**src/rtl/tdm_mux_tx.sv**
```systemverilog
// Round-robin TDM transmitter: NCH byte channels share one slot stream, with empty slots carrying FILL.
// Optional build macro TDM_MUX_PARITY_EN adds an even-parity bit registered with each output word.
module tdm_mux_tx #(
  parameter int NCH = 4,
  parameter int W = 8,
  parameter logic [W-1:0] FILL = 8'hA5,
  localparam int CW = $clog2(NCH)
) (
  input  logic             clk,
  input  logic             rst,
  input  logic             en,
  input  logic [NCH-1:0]   in_valid,
  input  logic [NCH*W-1:0] in_data,
  output logic [NCH-1:0]   in_ready,
  output logic             out_valid,
  input  logic             out_ready,
  output logic [W-1:0]     out_data,
  output logic [CW-1:0]    out_ch,
  output logic             out_sof,
  output logic             out_fill,
  output logic             out_par,
  output logic             busy
);

  typedef enum logic [1:0] {IDLE, RUN, DRAIN} state_t;

  state_t           state_reg, state_next;
  logic [CW-1:0]    slot_reg;
  logic             out_valid_reg;
  logic [W-1:0]     out_data_reg;
  logic [CW-1:0]    out_ch_reg;
  logic             out_sof_reg;
  logic             out_fill_reg;
  logic             load;
  logic             free;
  logic             wrap;
  logic [NCH-1:0]   hold_vld;
  logic [NCH*W-1:0] hold_data;
  logic             sel_vld;
  logic [W-1:0]     sel_data;
  logic [W-1:0]     load_data;

  assign free = ~out_valid_reg | out_ready;
  assign wrap = (slot_reg == CW'(NCH - 1));

  // Per-channel holding register; capture has priority so a fill-slot load cannot
  // drop a word arriving in the same cycle.
  for (genvar gi = 0; gi < NCH; gi++) begin : g_ch
    logic [W-1:0] data_reg;
    logic         vld_reg;
    logic         cap;
    logic         clr;

    assign cap = in_valid[gi] & ~vld_reg;
    assign clr = load & (slot_reg == CW'(gi));

    always_ff @(posedge clk) begin
      if (rst) begin
        data_reg <= '0;
        vld_reg  <= 1'b0;
      end else if (cap) begin
        data_reg <= in_data[gi*W +: W];
        vld_reg  <= 1'b1;
      end else if (clr) begin
        vld_reg  <= 1'b0;
      end
    end

    assign hold_vld[gi]         = vld_reg;
    assign hold_data[gi*W +: W] = data_reg;
    assign in_ready[gi]         = ~vld_reg;
  end

  assign sel_vld   = hold_vld[slot_reg];
  assign sel_data  = hold_data[slot_reg*W +: W];
  assign load_data = sel_vld ? sel_data : FILL;

  always_ff @(posedge clk) begin
    if (rst) state_reg <= IDLE;
    else     state_reg <= state_next;
  end

  // A stop request at slot 0 exits without loading, so a new frame is never started.
  always_comb begin
    state_next = state_reg;
    load       = 1'b0;
    case (state_reg)
      IDLE: begin
        if (en) state_next = RUN;
      end
      RUN: begin
        if (!en && slot_reg == '0) begin
          state_next = IDLE;
        end else begin
          load = free;
          if (!en) state_next = (load && wrap) ? IDLE : DRAIN;
        end
      end
      DRAIN: begin
        load = free;
        if (load && wrap) state_next = IDLE;
      end
      default: state_next = IDLE;
    endcase
  end

  always_ff @(posedge clk) begin
    if (rst) begin
      slot_reg      <= '0;
      out_valid_reg <= 1'b0;
      out_data_reg  <= '0;
      out_ch_reg    <= '0;
      out_sof_reg   <= 1'b0;
      out_fill_reg  <= 1'b0;
    end else if (load) begin
      slot_reg      <= wrap ? '0 : slot_reg + 1'b1;
      out_valid_reg <= 1'b1;
      out_data_reg  <= load_data;
      out_ch_reg    <= slot_reg;
      out_sof_reg   <= (slot_reg == '0);
      out_fill_reg  <= ~sel_vld;
    end else if (out_ready) begin
      out_valid_reg <= 1'b0;
    end
  end

`ifdef TDM_MUX_PARITY_EN
  logic out_par_reg;

  always_ff @(posedge clk) begin
    if (rst)       out_par_reg <= 1'b0;
    else if (load) out_par_reg <= ^load_data;
  end

  assign out_par = out_par_reg;
`else
  assign out_par = 1'b0;
`endif

  assign out_valid = out_valid_reg;
  assign out_data  = out_data_reg;
  assign out_ch    = out_ch_reg;
  assign out_sof   = out_sof_reg;
  assign out_fill  = out_fill_reg;
  assign busy      = (state_reg != IDLE);

endmodule

```
**config.mk**
```make
export PLATFORM = asap7
export DESIGN_NAME = tdm_mux_tx
export DESIGN_NICKNAME = d
export VERILOG_FILES = /design/src/rtl/tdm_mux_tx.sv
export SDC_FILE = /design/constraint.sdc
export NUM_CORES = 1
export LEC_CHECK = 0
export ABC_AREA = 1
export BUFFER_PORTS_ARGS = -buffer_cell BUFx2_ASAP7_75t_R
export CAP_MARGIN = 20
export CORE_ASPECT_RATIO = 0.75
export CORE_MARGIN = 0.75
export CORE_UTILIZATION = 61
export CORNER = WC
export CTS_CLUSTER_SIZE = 25
export DETAILED_ROUTE_END_ITERATION = 8
export PLACE_DENSITY = 0.87
export SYNTH_ARGS = -nofsm -noshare
export SYNTH_HDL_FRONTEND = slang
export SYNTH_SLANG_ARGS = --single-unit
export TNS_END_PERCENT = 20
```
**constraint.sdc**
```tcl
# times in ps, capacitances in fF
create_clock -name clk -period 550 [get_ports clk]
set_input_delay 110 -clock clk [delete_from_list [all_inputs] [get_ports clk]]
set_output_delay 110 -clock clk [all_outputs]
set_load 5 [all_outputs]
```
# After elaboration in Yosys (flattened, before gate mapping)
# Index checks and enable logic that the tools add are counted.
[totals]
register_bits = 53
inputBits = 40
output_inout_bits = 19
[classes]
n_addsub = 1
magnitude_cmp = 1
eq_ne = 8
shifts = 1
n_mux = 22
bitwise = 15
n_reduce_logical = 12
[op_table]
columns = ["cell", "n"]
rows = [
  ["$shiftx 32x6->8", 1],
  ["$mux 1", 12],
  ["$mux 2", 6],
  ["$reduce_bool 2->1", 6],
  ["$and 1x1->1", 8],
  ["$mux 8", 1],
  ["$eq 2x2->1 const B", 3],
  ["$not 1->1", 6],
  ["$pmux 2 s3", 1],
  ["$eq 2x1->1 const B", 2],
  ["$logic_not 2->1", 2],
  ["$ne 2x2->1 const B", 2],
  ["$lt 2x3->1 const B", 1],
  ["$ne 3x3->1 const B", 1],
  ["$reduce_and 3->1", 1],
  ["$add 2x1->2 const B", 1],
  ["$bmux 1 s2", 1],
  ["$logic_and 1x1->1", 2],
  ["$pmux 1 s2", 1],
  ["$logic_not 1->1", 1],
  ["$or 1x1->1", 1],
]

# Logic depth before layout (Yosys ltp)
# Gate-level depths: netlist of the first run.
[logic_depth]
depth_word = 7
mapped_depth = 8

# Worst setup path after synthesis of the first run
# No wires, ideal clock.
[synth_path]
kind = "register -> register"
startpoint = "reg g_ch[0].vld_reg"
endpoint = "reg g_ch[0].data_reg[7]"
arrival_time_ps = 357.8
required_ps = 541.5
path_slack_ps = 183.8
stages_incl_launch_ff = 6
period_less_slack_ps = 366.2
path_cell_list = "DFFHQNx1 NAND2x1 BUFx6f NAND2x1 OA211x2 BUFx2"
[synth_between]
elab_chain_len = 2
[synth_lines]
columns = ["element", "line", "source"]
rows = [
  ["start: declaration", "50", "logic vld_reg;"],
  ["start signal: assignment", "60", "vld_reg <= 1'b0;"],
  ["start signal: assignment", "63", "vld_reg <= 1'b1;"],
  ["start signal: assignment", "65", "vld_reg <= 1'b0;"],
  ["$not 1->1", "54", "assign cap = in_valid[gi] & ~vld_reg;"],
  ["$and 1x1->1", "54", ""],
  ["end signal: assignment", "62", "data_reg <= in_data[gi*W +: W];"],
  ["end: declaration", "49", "logic [W-1:0] data_reg;"],
]
# Every way passes these cells.
# A chain may end at the register's enable or synchronous reset.

# Worst setup path in the final report of the first run
[layout_path]
startpoint = "reg slot_reg[0]"
endpoint = "reg out_data_reg[0], in the netlist out_data[0]"
[layout_between]
elab_chain_len = 4
word_cells_on_any_way = 8
[layout_lines]
columns = ["element", "line", "source"]
rows = [
  ["start: declaration", "28", "logic [CW-1:0] slot_reg;"],
  ["start signal: assignment", "116", "slot_reg <= wrap ? '0 : slot_reg + 1'b1;"],
  ["parallel branches: the longest is 4 deep, another holds $shiftx 32x6->8", "-", ""],
  ["end signal: assignment", "118", "out_data_reg <= load_data;"],
  ["end: declaration", "30", "logic [W-1:0] out_data_reg;"],
]
# Parallel ways; which one is timed is not known. The select of a mux whose other input is x is not followed.

==> metrics, run 1 <==
Synth Cell Area=41.7 sq um; Worst slew margin=22.2%; Post-Synthesis Cells=333; # diodes=0; WP buf/inv=1; top cells by area, synth=DFFHQNx1 37%, NAND2x1 13%, NOR2x1 9.9%; Ys Warns=1; final hold vios=0; Seq/Total Area, Yosys=37.1%; min-delay src=en; WP data required=615 ps; CP max FO=15; # clock sinks=53; most common flop cell mapped by yosys=DFFHQNx1; count of final setup violators=0; Max Transition Viols Final=0; Num CTS Buffers=5; Slowest cell on crit path=DFFHQNx2; Max Cap Violations=0; depth of the worst hold-timing path=2; worst slew pin tran=249 ps; outcome=complete, no violations; unrepaired setup endpoints after global routing=no; share of cells above drive strength 1=31.8%; hold endpoint=state_reg[0]; M2 WL=304 um; Root Buffer=BUFx2; DR DRC count=0; # fillers=360; Syn Nets=373; reg2reg setup slack=81 ps; Final GP Congestion=0.555; FF-to-FF path depth=6; Peak VDD IR=1.69 mV; Synth area leader=DFFHQNx1; Post-CTS Setup Bufs=0; Critical R2R Launch=slot_reg[0]; worst reg2reg path endpoint=out_data[0]; remaining antenna violation count=0; Detailed Place HPWL=520 um; ys async rst share=0%; core area=66.7 sq um; I/O pin cnt=59; Hold Slack=39.5 ps; Rows=26; initial core utilization=62.5%; top cell type's share of synthesized area=37.1%; Avg WL per Cell=1.68 um; # nets final=391; TNS Setup=0 ps; max reg flops=32; first-pass GRT wire length=1.12 mm; Critical Path Max Stage Delay=156 ps; CP Capture Type=flip-flop; Power per Cell Area=4640 nW/um^2; Final Cycle Share=85.3%; PortBufs=57; crit path DAT=535 ps; M3 wire length=278 um; initial DRC count=74; synth cell count leaders=60 x NAND2x1, 53 x DFFHQNx1, 47 x NOR2x1; Worst Skew=10.3 ps; vias per inst=6.61; Routed WL=679 um; Clock Path Buffers=2; CTS tree=built; Post-DP Area=43.2 sq um; largest net degree at the start of global routing=20; # resized after CTS=0; wire length on M4=72 um; vias in the first global route=2487; hold_buf cts=0; average cell area after synthesis=0.125 sq um; CTS clk-pin slew, worst paths=74 ps; Total GRT Usage=9.07%; most numerous cell in the Yosys netlist=NAND2x1; chip width=11.0 um; CP Cell Sequence=NAND2x2 > OAI21x1 > AOI21x1 > BUFx2 > OAI21x1 > AOI21x1; DRT Pass-1 Iters=3; #FFs+latches synth=53; delay-heaviest family, CP=flip-flops; Vias=2672; Hold Crit Class=in2reg; Crit Path Class=reg2reg; Post-Layout Inst Area=44.4 sq um; GRT overflow=0; Max Used Layer=M5; synth unique cells=22; Pleak=489 nW; nature of the critical path startpoint=flip-flop; die area=95.7 sq um; Clk Latency, worst-skew pair=89 ps; min Tclk post-route=469 ps; FMAX=2.13 GHz; H-tree levels=2; area grow syn2layout=6.54%; Die Ht=8.66 um
## cells in the final DEF (no fill, tap or decap)
| master | count |
|---|---|
| BUFx3 | 1 |
| OAI21x1 | 26 |
| INVx2 | 2 |
| OR3x1 | 1 |
| BUFx10 | 2 |
| NAND3x1 | 5 |
| AOI211x1 | 2 |
| BUFx24 | 1 |
| INVx1 | 25 |
| AND3x1 | 4 |
| NAND2x2 | 3 |
| DFFHQNx1 | 52 |
| BUFx2 | 68 |
| TIELOx1 | 1 |
| OA211x2 | 33 |
| AOI21x1 | 15 |
| NOR2x1 | 47 |
| OA21x2 | 1 |
| DFFHQNx2 | 1 |
| NAND2x1 | 60 |
| AO21x1 | 2 |
## worst max path at each step
stage	start	endpoint	slack, ps	depth (start not counted)
floorplan	g_ch[0].vld_reg	g_ch[0].data_reg[7]	184	5
global route	slot_reg[0]	out_data[0]	63	6
detailed placement	slot_reg[0]	out_data[0]	99	6
global placement	slot_reg[0]	out_fill	108	6
finish	slot_reg[0]	out_data[0]	81	6
CTS	slot_reg[0]	out_data[0]	83	6
## where the power goes
part | switching [mW] | total, mW | internal (mW)
clock | 0.0282 | 0.0619 | 0.0337
sequential | 0.00596 | 0.103 | 0.0974
combinational | 0.0230 | 0.0408 | 0.0174
total | 0.0572 | 0.206 | 0.148
## per-stage QoR
| step | total power [mW] | std cells | utilization (%) | setup slack, ps |
|---|---|---|---|---|
| CTS | 0.207 | 404 | 66.6 | 83.3 |
| detailed placement | 0.148 | 396 | 64.8 | 99.0 |
| global placement | 0.147 | 396 | 64.8 | 108 |
| floorplan | 0.145 | 333 | - | 184 |
| finish | 0.206 | 404 | 66.6 | 80.7 |
| global route | 0.212 | 404 | 66.6 | 63.5 |
## metal layers
metal / vias up / global-route usage (%)
M1: 1076 / -
M2: 1399 / 23.9
M3: 169 / 14.7
M4: 28 / 2.91
M5: 0 / 3.20
M6: 0 / 0
M7: - / 0
## cell families after synthesis
family,synth area share (%)
simple gates,26.5
buf+inv,14.2
compound gates,22.2
flops,37.1
other cells,0.105
## cell type report
cell class / instances / area (sq um) / share of cell area [%]
multi-input combinational: 199 / 20.3 / 45.7
sequential: 53 / 15.5 / 34.8
timing repair buffer: 64 / 4.68 / 10.5
tap: 52 / 1.52 / 3.41
clock buffer: 8 / 1.21 / 2.72
inverter: 27 / 1.21 / 2.72
tie: 1 / 0.0437 / 0.0985
No activity file was read; power rests on OpenSTA's default activity.
==> inputs of run 2 (changes only) <==
- clock period: 550 -> 570 ps (I/O delays scaled with it)
==> run 2 against run 1 <==
  * Critical endpoint unchanged
  * First-iteration DRC count decreased by 42%
  * Final cell count decreased by 0.25%
  * Combinational power decreased by 4%
  * Flip-flop and latch count unchanged
  * Clock-buffer cell count unchanged
  * Clock power decreased by 29%
  * Sequential power about the same
  * Highest routed layer unchanged
  * Setup slack improved by 7.3 ps
  * Clock skew decreased by 0.96 ps
==> metrics, run 2 (synthesis results as in run 1) <==
outcome=complete, no violations (unchanged); CTS clk-pin slew, worst paths=69 ps (was 74 ps); Post-Layout Inst Area=44.0 sq um (was 44.4 sq um); Max Cap Violations=0 (unchanged); remaining antenna violation count=0 (unchanged); Max Transition Viols Final=0 (unchanged); Critical Path Max Stage Delay=149 ps (was 156 ps); DRT Pass-1 Iters=3 (unchanged); Hold Crit Class=in2reg (unchanged); Post-DP Area=43.2 sq um (about the same); chip width=11.0 um (unchanged); WP buf/inv=2 (was 1); # resized after CTS=0 (unchanged); Vias=2601 (was 2672); # diodes=0 (unchanged); Clk Latency, worst-skew pair=86 ps (was 89 ps); min Tclk post-route=482 ps (was 469 ps); Final GP Congestion=0.566 (was 0.555); CP Capture Type=flip-flop (unchanged); count of final setup violators=0 (unchanged); most common cell after layout, fill and taps aside=BUFx2 (unchanged); GRT overflow=0 (unchanged); Worst slew margin=26.6% (was 22.2%); Final Cycle Share=84.6% (was 85.3%); Worst path most repeated cell=OAI21x1; share of cells above drive strength 1=31.6% (was 31.8%); FMAX=2.07 GHz (was 2.13 GHz); WP data required=631 ps (was 615 ps); vias in the first global route=2479 (was 2487); Hold Slack=48.2 ps (was 39.5 ps); # fillers=368 (was 360); initial DRC count=43 (was 74); first-pass GRT wire length=1.14 mm (was 1.12 mm); Die Ht=8.66 um (unchanged); power after layout=183 uW (was 206 uW); Total GRT Usage=9.19% (was 9.07%); delay-heaviest family, CP=buffers and inverters (was flip-flops); reg2reg setup slack=88 ps (was 81 ps); CP max FO=21 (was 15); die area=95.7 sq um (unchanged); Crit Path Class=reg2reg (unchanged); hold_buf cts=0 (unchanged); TNS Setup=0 ps (unchanged); Worst Skew=9.30 ps (was 10.3 ps); crit path DAT=544 ps (was 535 ps); initial core utilization=62.5% (unchanged); largest net degree at the start of global routing=24 (was 20); Post-CTS Setup Bufs=0 (unchanged); Peak VDD IR=1.43 mV (was 1.69 mV); most frequent cells in the layout=67 x BUFx2, 60 x NAND2x1, 52 x DFFHQNx1 (was 68 x BUFx2, 60 x NAND2x1, 52 x DFFHQNx1); Root Buffer=BUFx2 (unchanged); area grow syn2layout=5.52% (was 6.54%); unrepaired setup endpoints after global routing=no (unchanged); I/O pin cnt=59 (unchanged); DR DRC count=0 (unchanged); Rows=26 (unchanged); Avg WL per Cell=1.69 um (was 1.68 um); final hold vios=0 (unchanged); core area=66.7 sq um (unchanged); Routed WL=680 um (was 679 um); Detailed Place HPWL=521 um (was 520 um); # clock sinks=53 (unchanged); nature of the critical path startpoint=flip-flop (unchanged); Num CTS Buffers=5 (unchanged); Power per Cell Area=4160 nW/um^2 (was 4640 nW/um^2); Pleak=478 nW (was 489 nW); max reg flops=32 (unchanged); PortBufs=57 (unchanged); CP Cell Sequence=INVx2 > NOR2x1 > OAI21x1 > NAND2x2 > INVx1 > OAI21x1 > AOI21x1 (was NAND2x2 > OAI21x1 > AOI21x1 > BUFx2 > OAI21x1 > AOI21x1); worst slew pin tran=235 ps (was 249 ps); H-tree levels=2 (unchanged); # nets final=390 (was 391); Slowest cell on crit path=DFFHQNx2 (unchanged); vias per inst=6.45 (was 6.61); CTS tree=built (unchanged); Clock Path Buffers=2 (unchanged)
## run 2: cell count changes in the layout (fill, tap and decap cells not counted), sizes merged
cell,delta
BUF,-1
## run 2: path summary, 6_finish.rpt
kind | from | end | cells past startpoint
setup / recovery | slot_reg[0] | out_data[0] | 7
hold / removal | en | state_reg[0] | 2
setup reg to reg | slot_reg[0] | out_data[0] | 7
hold reg to reg | out_fill | out_fill | 3
## run 2: layer usage
metal	routed length, um	vias up	global-route usage (%)
M7	0	-	0
M6	0	0	0
M5	20	0	2.41
M4	57	30	3.21
M3	288	148	15.5
M2	314	1349	24.1
M1	-	1074	-
## run 2: power breakdown
part	leakage (nW)	total [mW]	internal, mW	switching (mW)
Clock	12.7	0.0439	0.0178	0.0260
Sequential	147	0.0997	0.0939	0.00569
Combinational	319	0.0393	0.0168	0.0222
## run 2: worst register-to-register path, stage delays in order, from the launching register on
cell      delay [ps]
DFFHQNx2         149
INVx2            107
NOR2x1            47
OAI21x1           33
NAND2x2           31
INVx1             45
OAI21x1           25
AOI21x1           22
## run 2: layout make-up
cell class | count | area (sq um) | share of cell area [%]
flip-flops and latches | 53 | 15.5 | 35.2
tie cells | 1 | 0.0437 | 0.0994
well taps | 52 | 1.52 | 3.45
multi-input cells | 199 | 20.3 | 46.1
inverters | 27 | 1.21 | 2.75
clock buffers | 8 | 0.802 | 1.82
repair buffers | 63 | 4.67 | 10.6
## run 2: stage by stage
step	std cells	utilization [%]	worst slack (ps)
2_1_floorplan	333	-	204
5_1_grt	403	66.0	66.6
3_5_place_dp	395	64.8	105
3_3_place_gp	395	64.8	116
6_report	403	66.0	88.0
4_1_cts	403	66.0	89.0
==> inputs of run 3 (changes only) <==
- ABC_AREA: 1 -> 0
- CORE_UTILIZATION: 61 -> 56
- PLACE_DENSITY: 0.87 -> 0.82
- clock period: 570 -> 455 ps (I/O delays scaled with it)
==> run 3 against run 2 <==
  * Utilization decreased by 5.1 points
  * Non-clock buffer count is 1 lower
  * Worst hold slack lost 26 ps
  * Critical path depth decreased by 2
  * Synthesized cell count shrank 7.2%
  * Setup slack worse by 46 ps
  * Final cell count shrank 7.9%
  * Global-route usage shrank 0.84 points
  * Fmax grew 17%
  * Die area up 0.33%
  * Clock power rose by 26%
==> metrics, run 3 <==
outcome=complete, no violations (unchanged); Crit Path Class=reg2reg (unchanged); Post-DP Area=40.0 sq um (was 43.2 sq um); nature of the critical path startpoint=flip-flop (unchanged); PortBufs=57 (unchanged); Final Non-Filler Cells=371 (was 403); Cells after DPL=363 (was 395); CTS clk-pin slew, worst paths=72 ps (was 69 ps); # resized after CTS=0 (unchanged); # clock sinks=53 (unchanged); TNS Setup=0 ps (unchanged); # diodes=0 (unchanged); Hold Crit Class=in2reg (unchanged); Post-Synthesis Cells=309 (was 333); Ys Warns=1 (unchanged); CP max FO=10 (was 21); max reg flops=32 (unchanged); #FFs+latches synth=53 (unchanged); Detailed Place HPWL=474 um (was 521 um); most common flop cell mapped by yosys=DFFHQNx1 (unchanged); H-tree levels=2 (unchanged); CP Capture Type=flip-flop (unchanged); # nets final=358 (was 390); Synth area leader=DFFHQNx1 (unchanged); synth unique cells=27 (was 22); Post-Layout Inst Area=40.8 sq um (was 44.0 sq um); Worst slew margin=30.4% (was 26.6%); Final GP Congestion=0.544 (was 0.566); Clk Latency, worst-skew pair=91 ps (was 86 ps); largest net degree at the start of global routing=44 (was 24); final hold vios=0 (unchanged); WP buf/inv=1 (was 2); synth cell count leaders=57 x NAND2x1, 53 x DFFHQNx1, 52 x BUFx2, 52 x OA211x2, 36 x INVx1 (was 60 x NAND2x1, 53 x DFFHQNx1, 47 x NOR2x1); Final WS setup=42.4 ps (was 88.0 ps); Post-CTS Setup Bufs=0 (unchanged); ys async rst share=0% (unchanged); Clock Path Buffers=2 (unchanged); count of final setup violators=0 (unchanged); Seq/Total Area, Yosys=40.2% (was 37.1%); Die Ht=8.67 um (was 8.66 um); delay-heaviest family, CP=flip-flops (was buffers and inverters); top cells by area, synth=DFFHQNx1 40%, OA211x2 16%, NAND2x1 13% (was DFFHQNx1 37%, NAND2x1 13%, NOR2x1 9.9%); initial DRC count=74 (was 43); chip width=11.1 um (was 11.0 um); Worst Skew=12.4 ps (was 9.30 ps); DRT Pass-1 Iters=4 (was 3); hold_buf cts=0 (unchanged); Num CTS Buffers=5 (unchanged); unrepaired setup endpoints after global routing=no (unchanged); vias in the first global route=2400 (was 2479); worst slew pin tran=223 ps (was 235 ps); CP Cell Sequence=XNOR2x1 > AO221x1 > BUFx2 > OR2x2 > OA21x2 (was INVx2 > NOR2x1 > OAI21x1 > NAND2x2 > INVx1 > OAI21x1 > AOI21x1); core area=67.1 sq um (was 66.7 sq um); Pleak=459 nW (was 478 nW); Synth Cell Area=38.4 sq um (was 41.7 sq um); DP Worst Slack=52.4 ps (was 105 ps); most numerous cell in the Yosys netlist=NAND2x1 (unchanged); average cell area after synthesis=0.124 sq um (was 0.125 sq um); Routed WL=639 um (was 680 um); I/O pin cnt=59 (unchanged); Vias=2463 (was 2601); Final Util=60.8% (was 66.0%); remaining antenna violation count=0 (unchanged); most frequent cells in the layout=66 x BUFx2, 57 x NAND2x1, 52 x OA211x2, 52 x DFFHQNx1, 35 x INVx1 (was 67 x BUFx2, 60 x NAND2x1, 52 x DFFHQNx1); Final Cycle Share=90.7% (was 84.6%); most common cell after layout, fill and taps aside=BUFx2 (unchanged); Max Transition Viols Final=0 (unchanged); Slowest cell on crit path=DFFHQNx1 (was DFFHQNx2); min Tclk post-route=413 ps (was 482 ps); Rows=26 (unchanged); Root Buffer=BUFx2 (unchanged); Peak VDD IR=1.78 mV (was 1.43 mV); WP data required=524 ps (was 631 ps); share of cells above drive strength 1=45.5% (was 31.6%); crit path DAT=481 ps (was 544 ps); initial core utilization=57.3% (was 62.5%); M3 wire length=278 um (was 288 um); Avg WL per Cell=1.72 um (was 1.69 um); Power per Cell Area=6090 nW/um^2 (was 4160 nW/um^2); area grow syn2layout=6.18% (was 5.52%); Hold Slack=22.0 ps (was 48.2 ps); GRT overflow=0 (unchanged); Syn Nets=349 (was 373); FMAX=2.42 GHz (was 2.07 GHz); top cell type's share of synthesized area=40.2% (was 37.1%); Total GRT Usage=8.36% (was 9.19%); CTS tree=built (unchanged); Critical Path Max Stage Delay=117 ps (was 149 ps); wire length on M4=61 um (was 57 um); first-pass GRT wire length=1.04 mm (was 1.14 mm); DR DRC count=0 (unchanged); Max Cap Violations=0 (unchanged); die area=96.0 sq um (was 95.7 sq um); M2 WL=278 um (was 314 um); vias per inst=6.64 (was 6.45); power after layout=248 uW (was 183 uW)
[run 3: cell count changes after synthesis, sizes merged, moves of 3 or more]
cell	before	now
NAND3	5	0
NOR2	47	6
OR2	0	3
AOI21	15	3
AO32	0	4
AOI221	0	3
OA21	1	9
NAND2	63	57
OA211	33	52
AND2	0	5
BUF	53	60
INV	27	37
OAI21	26	1
[run 3: final cells by class]
| type | count | area, sq um |
|---|---|---|
| Sequential cell | 53 | 15.5 |
| Timing Repair Buffer | 62 | 4.59 |
| Tie cell | 1 | 0.0437 |
| Clock inverter | 1 | 0.102 |
| Tap cell | 52 | 1.52 |
| Inverter | 37 | 1.65 |
| Fill cell | 400 | 26.3 |
| Multi-Input combinational cell | 158 | 16.8 |
| Clock buffer | 7 | 0.685 |
[run 3: path summary, 6_finish.rpt]
| path | end | slack, ps | cells past startpoint | start |
|---|---|---|---|---|
| worst min register to register | out_fill | 86 | 1 | out_fill |
| worst min-delay path | out_sof | 22 | 2 | rst |
| worst max register to register | g_ch[0].vld_reg | 42 | 5 | state_reg[0] |
| worst max-delay path | g_ch[0].vld_reg | 42 | 5 | state_reg[0] |
[run 3: logic make-up (layout without fill, tap and decap cells)]
kind of cell           Yosys count  count (layout)  synth area share, %
AO/OA/AOI/OAI                   78              78                 24.8
buffers and inverters           97             107                 16.1
other                            1               1                0.114
AND/OR/NAND/NOR                 78              78                 17.9
flip-flops                      53              53                 40.2
XOR/XNOR                         2               2                0.873
[run 3: report_power, final]
group / leakage [nW] / internal, mW / total (mW) / switching, mW
combinational: 299 / 0.0313 / 0.0644 / 0.0328
clock: 12.6 / 0.0206 / 0.0553 / 0.0347
sequential: 148 / 0.121 / 0.129 / 0.00767
total: 459 / 0.173 / 0.248 / 0.0751
[run 3: layer usage]
layer / global-route usage [%] / share of wire, %
M6: 0 / 0
M2: 19.9 / 44
M4: 3.56 / 9.5
M5: 2.33 / 3.3
M3: 15.1 / 44
M7: 0 / 0
[run 3: worst register-to-register path, stage by stage (launching register included)]
cell,delay (ps)
DFFHQNx1,117
XNOR2x1,51
AO221x1,78
BUFx2,73
OR2x2,44
OA21x2,31
